===== config.mk =====
export PLATFORM = ihp-sg13g2
export DESIGN_NAME = writeback_stage
export DESIGN_NICKNAME = d
export VERILOG_FILES = /design/src/rtl/writeback_stage_pkg.sv /design/src/rtl/writeback_stage_regfile_2r2w.sv /design/src/rtl/writeback_stage.sv
export SDC_FILE = /design/constraint.sdc
export NUM_CORES = 2
export LEC_CHECK = 0
export CAP_MARGIN = 5
export CORE_MARGIN = 20
export CORE_UTILIZATION = 51
export CTS_CLUSTER_SIZE = 8
export DETAILED_ROUTE_END_ITERATION = 10
export DONT_BUFFER_PORTS = 1
export PLACE_DENSITY = 0.73
export SETUP_SLACK_MARGIN = 0.15
export SLEW_MARGIN = 20
export SYNTH_ARGS = -nofsm -noshare
export SYNTH_HDL_FRONTEND = slang
export SYNTH_SLANG_ARGS = --single-unit

===== constraint.sdc =====
create_clock -name clk -period 2.5 [get_ports clk]
set_input_delay 0.625 -clock clk [delete_from_list [all_inputs] [get_ports clk]]
set_output_delay 0.625 -clock clk [all_outputs]
set_load 0.03 [all_outputs]

===== src/rtl/writeback_stage_pkg.sv =====
// Shared Y86-64 encodings (icodes, register ids, status codes) and the W-stage record.
// The fetch, decode, execute and memory stages import the same constants.
package writeback_stage_pkg;

  localparam logic [3:0] IHALT   = 4'h0;
  localparam logic [3:0] INOP    = 4'h1;
  localparam logic [3:0] IRRMOVQ = 4'h2;
  localparam logic [3:0] IIRMOVQ = 4'h3;
  localparam logic [3:0] IRMMOVQ = 4'h4;
  localparam logic [3:0] IMRMOVQ = 4'h5;
  localparam logic [3:0] IOPQ    = 4'h6;
  localparam logic [3:0] IJXX    = 4'h7;
  localparam logic [3:0] ICALL   = 4'h8;
  localparam logic [3:0] IRET    = 4'h9;
  localparam logic [3:0] IPUSHQ  = 4'hA;
  localparam logic [3:0] IPOPQ   = 4'hB;

  localparam logic [3:0] RNONE = 4'hF;
  localparam logic [3:0] RESP  = 4'h4;

  localparam logic [2:0] SBUB = 3'd0;
  localparam logic [2:0] SAOK = 3'd1;
  localparam logic [2:0] SADR = 3'd2;
  localparam logic [2:0] SINS = 3'd3;
  localparam logic [2:0] SHLT = 3'd4;

  // valid separates real instructions (including real nops) from bubbles.
  typedef struct packed {
    logic [2:0]  stat;
    logic [3:0]  icode;
    logic [63:0] val_e;
    logic [63:0] val_m;
    logic [3:0]  dst_e;
    logic [3:0]  dst_m;
    logic        valid;
  } w_reg_t;

  function automatic w_reg_t bubble_w();
    w_reg_t b;
    b.stat  = SAOK;
    b.icode = INOP;
    b.val_e = 64'd0;
    b.val_m = 64'd0;
    b.dst_e = RNONE;
    b.dst_m = RNONE;
    b.valid = 1'b0;
    return b;
  endfunction

  function automatic logic is_abnormal(input logic [2:0] s);
    return s != SAOK;
  endfunction

endpackage


===== src/rtl/writeback_stage_regfile_2r2w.sv =====
// Architectural register file: two combinational read ports, two write ports
// where port M overrides port E on the same index, synchronous reset init.
module regfile_2r2w
  import writeback_stage_pkg::*;
#(
  parameter int          NREGS    = 15,
  parameter logic [63:0] RSP_INIT = 64'd0
) (
  input  logic        clk,
  input  logic        reset,
  input  logic [3:0]  src_a,
  input  logic [3:0]  src_b,
  output logic [63:0] rval_a,
  output logic [63:0] rval_b,
  input  logic        we_e,
  input  logic [3:0]  dst_e,
  input  logic [63:0] val_e,
  input  logic        we_m,
  input  logic [3:0]  dst_m,
  input  logic [63:0] val_m
);

  logic [63:0] regs [NREGS];

  // No write-to-read bypass: decode forwards from the W fields itself.
  assign rval_a = (src_a == RNONE || int'(src_a) >= NREGS) ? 64'd0 : regs[src_a];
  assign rval_b = (src_b == RNONE || int'(src_b) >= NREGS) ? 64'd0 : regs[src_b];

  always_ff @(posedge clk) begin
    if (reset) begin
      for (int i = 0; i < NREGS; i++) begin
        regs[i] <= (i == int'(RESP)) ? RSP_INIT : 64'd0;
      end
    end else begin
      if (we_e && int'(dst_e) < NREGS) regs[dst_e] <= val_e;
      // Issued last so popq %rsp keeps the popped value.
      if (we_m && int'(dst_m) < NREGS) regs[dst_m] <= val_m;
    end
  end

endmodule


===== src/rtl/writeback_stage.sv =====
// Y86-64 write-back stage: W pipeline register, register-file commit,
// sticky halt on abnormal status and retired-instruction counter.
module writeback_stage
  import writeback_stage_pkg::*;
#(
  parameter int          NREGS    = 15,
  parameter logic [63:0] RSP_INIT = 64'd0,
  parameter int          CNT_W    = 32
) (
  input  logic             clk,
  input  logic             reset,
  input  logic             W_stall,
  input  logic             W_bubble,
  input  logic [2:0]       m_stat,
  input  logic [3:0]       m_icode,
  input  logic [63:0]      m_valE,
  input  logic [63:0]      m_valM,
  input  logic [3:0]       m_dstE,
  input  logic [3:0]       m_dstM,
  input  logic [3:0]       d_srcA,
  input  logic [3:0]       d_srcB,
  output logic [63:0]      d_rvalA,
  output logic [63:0]      d_rvalB,
  output logic [2:0]       W_stat,
  output logic [3:0]       W_icode,
  output logic [63:0]      W_valE,
  output logic [63:0]      W_valM,
  output logic [3:0]       W_dstE,
  output logic [3:0]       W_dstM,
  output logic [2:0]       Stat,
  output logic             halted,
  output logic [CNT_W-1:0] retired
);

  w_reg_t w_q;
  w_reg_t m_in;
  logic   w_abnormal;
  logic   commit;
  logic   hold;

  assign m_in = '{stat: m_stat, icode: m_icode, val_e: m_valE, val_m: m_valM,
                  dst_e: m_dstE, dst_m: m_dstM, valid: 1'b1};

  assign w_abnormal = is_abnormal(w_q.stat);
  assign commit     = !halted && (w_q.stat == SAOK);
  // A faulting instruction freezes W on the edge it raises halt, so Stat keeps the fault code.
  assign hold       = halted || W_stall || w_abnormal;

  always_ff @(posedge clk) begin
    if (reset) begin
      w_q <= bubble_w();
    end else if (!hold) begin
      w_q <= W_bubble ? bubble_w() : m_in;
    end
  end

  always_ff @(posedge clk) begin
    if (reset) begin
      halted <= 1'b0;
    end else if (w_abnormal) begin
      halted <= 1'b1;
    end
  end

  always_ff @(posedge clk) begin
    if (reset) begin
      retired <= '0;
    end else if (commit && w_q.valid) begin
      retired <= retired + {{(CNT_W-1){1'b0}}, 1'b1};
    end
  end

  regfile_2r2w #(
    .NREGS    (NREGS),
    .RSP_INIT (RSP_INIT)
  ) u_regfile (
    .clk    (clk),
    .reset  (reset),
    .src_a  (d_srcA),
    .src_b  (d_srcB),
    .rval_a (d_rvalA),
    .rval_b (d_rvalB),
    .we_e   (commit && (w_q.dst_e != RNONE)),
    .dst_e  (w_q.dst_e),
    .val_e  (w_q.val_e),
    .we_m   (commit && (w_q.dst_m != RNONE)),
    .dst_m  (w_q.dst_m),
    .val_m  (w_q.val_m)
  );

  assign W_stat  = w_q.stat;
  assign W_icode = w_q.icode;
  assign W_valE  = w_q.val_e;
  assign W_valM  = w_q.val_m;
  assign W_dstE  = w_q.dst_e;
  assign W_dstM  = w_q.dst_m;
  assign Stat    = (w_q.stat == SBUB) ? SAOK : w_q.stat;

endmodule

-- Word level (Yosys, flattened, before mapping)
Memory sizes are Yosys's and may differ from the RTL's.
Index checks and enable logic that the tools add are counted.
Widths: inputs -> output; s select.
- bits in registers: 177
- RAM bits: 960
- bits of input ports: 155
- output and inout bits: 307
- word-level logic and storage cells: 53
- memories: 1
- memory list (memory ; words ; bits a word ; read ports ; clocked after memory_dff ; write ports ; RTL line ; text):
    u_regfile.regs ; 15 ; 64 ; 2 ; 0 ; 15 ; writeback_stage_regfile_2r2w.sv:23 ; logic [63:0] regs [NREGS];
- add/subtract/negate cells: 1
- order comparisons: 4
- equality and inequality tests: 6
- mux-type cells: 18
- reduce and logical (&&, ||, !) cells: 14
- operators by type and width (operator ; count):
    $mux 64 ; 4
    $mux 144 ; 1
    $reduce_or 64->1 ; 2
    $add 32x1->32 const B ; 1
    $mux 1 ; 10
    $eq 4x4->1 const B ; 2
    $ge 4x4->1 const B ; 2
    $lt 4x4->1 const B ; 2
    $mux 4 ; 2
    $ne 4x4->1 const B ; 2
    $logic_and 1x1->1 ; 6
    $logic_or 1x1->1 ; 4
    $eq 3x1->1 const B ; 1
    $logic_not 3->1 ; 1
    $mux 3 ; 1
    $ne 3x1->1 const B ; 1
    $logic_not 1->1 ; 1

-- Longest topological paths before layout
- depth after elaboration: 9
- mapped depth: 11
- depth with buffers taken out: 5

-- Modules after synthesis
A second synthesis with hierarchy kept.
- cells, all modules: 8407
- area total of the unflattened synthesis: 143132.6 sq um
- modules (own cells, without submodules) (module ; instances ; cells each ; area an instance (sq um) ; seq. area each (sq um)):
    regfile_2r2w ; 1 ; 7446 ; 127240.2 ; 47029.2
    writeback_stage ; 1 ; 961 ; 15892.3 ; 8671.0

-- Least setup slack after synthesis
Ideal clock, no wire load.
- path kind: input port to output port
- from: input port d_srcA[0]
- to: output port d_rvalA[37]
- data arrival time: 1641 ps
- setup slack: 234 ps
- stages: 6
- path buffers: 4
- path through: buf_2 -> buf_4 -> buf_4 -> buf_2 -> mux4_1 -> mux4_1
- longest elaborated chain between the ends: 3
- elaborated cells on any way between the ends: 5
- classes of those cells: 1 x order compare; 1 x eq/ne; 1 x mux; 1 x reduce/logical; 1 x memory
- RTL lines (item ; RTL line ; text):
    start, declared ; writeback_stage.sv:20 ; input logic [3:0] d_srcA,
    $ge 4x4->1 / $eq 4x4->1 (equally long branches) ; writeback_stage_regfile_2r2w.sv:26 ; assign rval_a = (src_a == RNONE || int'(src_a) >= NREGS) ? 64'd0 : regs[src_a];
    $logic_or 1x1->1 ; writeback_stage_regfile_2r2w.sv:26 ;
    $mux 64 * ; writeback_stage_regfile_2r2w.sv:26 ;
    end, declared ; writeback_stage.sv:22 ; output logic [63:0] d_rvalA,
Every way passes the cells marked *; elsewhere a longest branch is shown, timed or not.

-- Final worst setup path
- from: input port d_srcA[0]
- to: output port d_rvalA[4]
The elaborated chain is that of the path after synthesis.

==> flow_metrics.tcl <==
set metrics [dict create \
    status "finished with violations" \
    violations "max-fanout violations, negative setup slack" \
    synth_top_area_share_pct 44.0 \
    synth_cell_types 37 \
    power_frac_seq_pct 53.9 \
    p_per_area_nw_per_um2 318 \
    drc_errors 0 \
    reg2reg_to "u_regfile.regs[2][12]" \
    first_iter_violations 5920 \
    clockPowerShare_pct 38.8 \
    worstPathArrival_ns 2.18 \
    ioPinCount 462 \
    slew_violations 0 \
    die_area_um2 290000 \
    p_total_mw 47.0 \
    tapCellCount 0 \
    synth_xor_area_share_pct 0.298 \
    use_metal4_pct 1.62 \
    finClkSkew_ns 0.0225 \
    synth_mux_area_share_pct 15.7 \
    slowest_stage "nor2b_2" \
    area_growth_pct 16.7 \
    syn_avg_cell_area_um2 17.4 \
    drive_gt1_share_pct 9.71 \
    cts_root_buffer "buf_16" \
    critPathMaxStageDelay_ns 0.28 \
    final_nets 8912 \
    place.gp.congestion 0.555 \
    hold_violations 0 \
    rsz0062_at_grt "yes" \
    synth_comb_area_leader "compound AO/OA/AOI/OAI gates" \
    yosysSeqAreaShare_pct 44.0 \
    fin_ws_ns -0.308 \
    drv_fanout 11 \
    grt_antenna_before_repair 0 \
    wl_per_cell_um 41.4 \
    start_util_pct 51.3 \
    synth_seq_cells 1137 \
    hold_end "W_valM[63]" \
    grt_pass1_vias 59900 \
    fmax_mhz 356 \
    synth_most_common_cell "dfrbpq_1" \
    cp_max_fo 221 \
    worst_pin_slew_ns 0.871 \
    path_delay_family "buffers and inverters" \
    synth-simple-area-share_pct 9.02 \
    ff_latch_area_um2 55700 \
    totalWireLength_um 363000 \
    p_sw_share_pct 17.6 \
    timing.critical_path.buf_inv 5 \
    internal_power_mw 38.7 \
    die_w_um 538 \
    ant_nets 0 \
    reg2reg_depth 9 \
    grt_pass1_wl_um 510000 \
    pwr-share-comb_pct 7.3 \
    synthTopCellsByArea "dfrbpq_1 (44%), mux4_1 (12%), o21ai_1 (7.0%)" \
    cp-end-kind "output port" \
    path_common_cell "buf_16" \
    metal2_usage_pct 35.2 \
    cts_tree "done" \
    synth_largest_area_cell "dfrbpq_1" \
    grt_util_metal3_pct 25.6 \
    grt.busiest_layer "Metal2" \
    path_class "in2out" \
    port_buffers 0 \
    std_cell_rows 131 \
    cts_made_buffers 192 \
    dp.final_hpwl_um 259000 \
    min_path_type "in2reg" \
    dp_slack_ns -1.05 \
    path_cells "nor2b_2 -> buf_8 -> buf_16 -> buf_16 -> buf_16 -> nand2_2 -> o21ai_1 -> mux4_1 -> buf_8" \
    irDropWorstVdd_uv 14500 \
    cp_data_required_time_ns 1.88 \
    synthFlopType "dfrbpq_1" \
    vias 63100 \
    syn-cell-area_um2 127000 \
    drtPass1Iterations 5 \
    switching_power_mw 8.25 \
    yosysWarnings 2 \
    synth_common_cells "dfrbpq_1 (1137), o21ai_1 (970), a22oi_1 (805), inv_1 (648), nand2_1 (639)" \
    fp.dieH_um 538 \
    reg2reg_from "W_stat[2]" \
    holdPathStages 1 \
    syn_inst 7284 \
    grt_usage_pct 15.4 \
    setup_viol 64 \
    grt_max_degree 259 \
    cts.sinks 1137 \
    synth_compound_area_share_pct 18.3 \
    vias_per_cell 7.19 \
    multi_input_area_um2 55400 \
    core_um2 246000 \
    slew_headroom_pct 65.2 \
    num-fill-cells 12200 \
    grt_overflow 0 \
    maxCapViolCount 0 \
    worst_hold_startpoint "reset" \
    cts_max_level 5 \
    clk_pin_slew_worst_paths_ns 0.02 \
    start_kind "input pin" \
    post-route-period-util_pct 112 \
    r2r_slack_ns 0.23 \
    clk_latency_ns 0.45 \
    cellLeakagePower_nw 7210 \
    min_period_ns 2.81 \
    clockBufferDepth 4 \
]
[worst max-delay path by stage]
stage	startpoint	endpoint	slack, ns	cells after the start
floorplan	d_srcA[0]	d_rvalA[37]	0.23	6
global placement	d_srcA[0]	d_rvalA[4]	-1.04	8
detailed placement	d_srcA[1]	d_rvalA[18]	-1.05	7
CTS	d_srcA[0]	d_rvalA[4]	-0.77	9
global route	d_srcA[0]	d_rvalA[29]	-1.75	9
finish	d_srcA[0]	d_rvalA[4]	-0.31	9
[kinds of logic after synthesis]
kind of cell	count (synthesis)
AOI/OAI and AO/OA	2361
xor gates and xnor gates	26
buffers and inverters	1737
DFF	1137
muxes	644
other	1
and+or+nand+nor	1378
[cell usage in the layout, fill, tap and decap left out, drive strengths merged, types with 10 or more instances in the layout]
master,instances
nor3,15
o21ai,970
mux2,233
xnor2,10
nand3b,132
a21oi,518
nand4,17
buf,1438
and2,44
a22oi,805
nand2,639
xor2,16
nor4,14
inv,651
tiehi,1137
nor2b,36
mux4,411
nand3,80
nor2,374
a21o,68
dfrbpq,1137
[cell type report]
| class | instances | area share, % |
|---|---|---|
| timing repair buffer | 1230 | 10.4 |
| antenna | 1 | 0.00369 |
| clock buffer | 208 | 6.39 |
| inverter | 650 | 2.42 |
| clock inverter | 1 | 0.00369 |
| sequential | 1137 | 37.7 |
| tie | 1137 | 5.59 |
| multi-input combinational | 4409 | 37.5 |
[state kept, by name, indices dropped and copies added, names as in the netlist]
name	count
W_dstM	4
W_icode	4
u_regfile.regs	960
retired	32
halted	1
w_q	1
W_valE	64
W_valM	64
W_stat	3
W_dstE	4
[per-stage QoR]
step                utilization (%)  TNS (ns)  hold WS, ns  cells  area [µm²]
floorplan                         -         0        0.270   8420      135000
global route                   59.9   -134.26       0.0974   8772      148000
global placement               54.9    -89.78        0.280   8504      135000
detailed placement             54.9    -86.66        0.286   8504      135000
CTS                            59.3    -67.73        0.141   8734      146000
finish                         59.9    -14.87        0.253   8773      148000
[power by group through the flow]
stage	registers, mW	clock network, mW	logic [mW]
3_5_place_dp	25.5	0	3.21
3_3_place_gp	25.5	0	3.19
6_report	25.3	18.2	3.42
2_1_floorplan	25.2	0	2.71
4_1_cts	25.3	18.1	3.32
5_1_grt	25.3	18.8	3.81
[metal layers]
| layer | wire, µm | share of wire, % | vias to the layer above |
|---|---|---|---|
| Metal5 | 1550 | 0.43 | - |
| Metal4 | 32800 | 9.0 | 125 |
| Metal3 | 166000 | 46 | 4072 |
| Metal2 | 162000 | 45 | 30200 |
| Metal1 | - | - | 28700 |
[what timing repair did]
item / in CTS / in global routing
pin swaps: 68 / 45
hold buffers: 0 / 0
setup buffers: 21 / 29
endpoints found under the setup margin: 144 / 167
gates cloned: 0 / 8
gates resized for setup: 140 / 105
(Power assumes the default switching activity.)
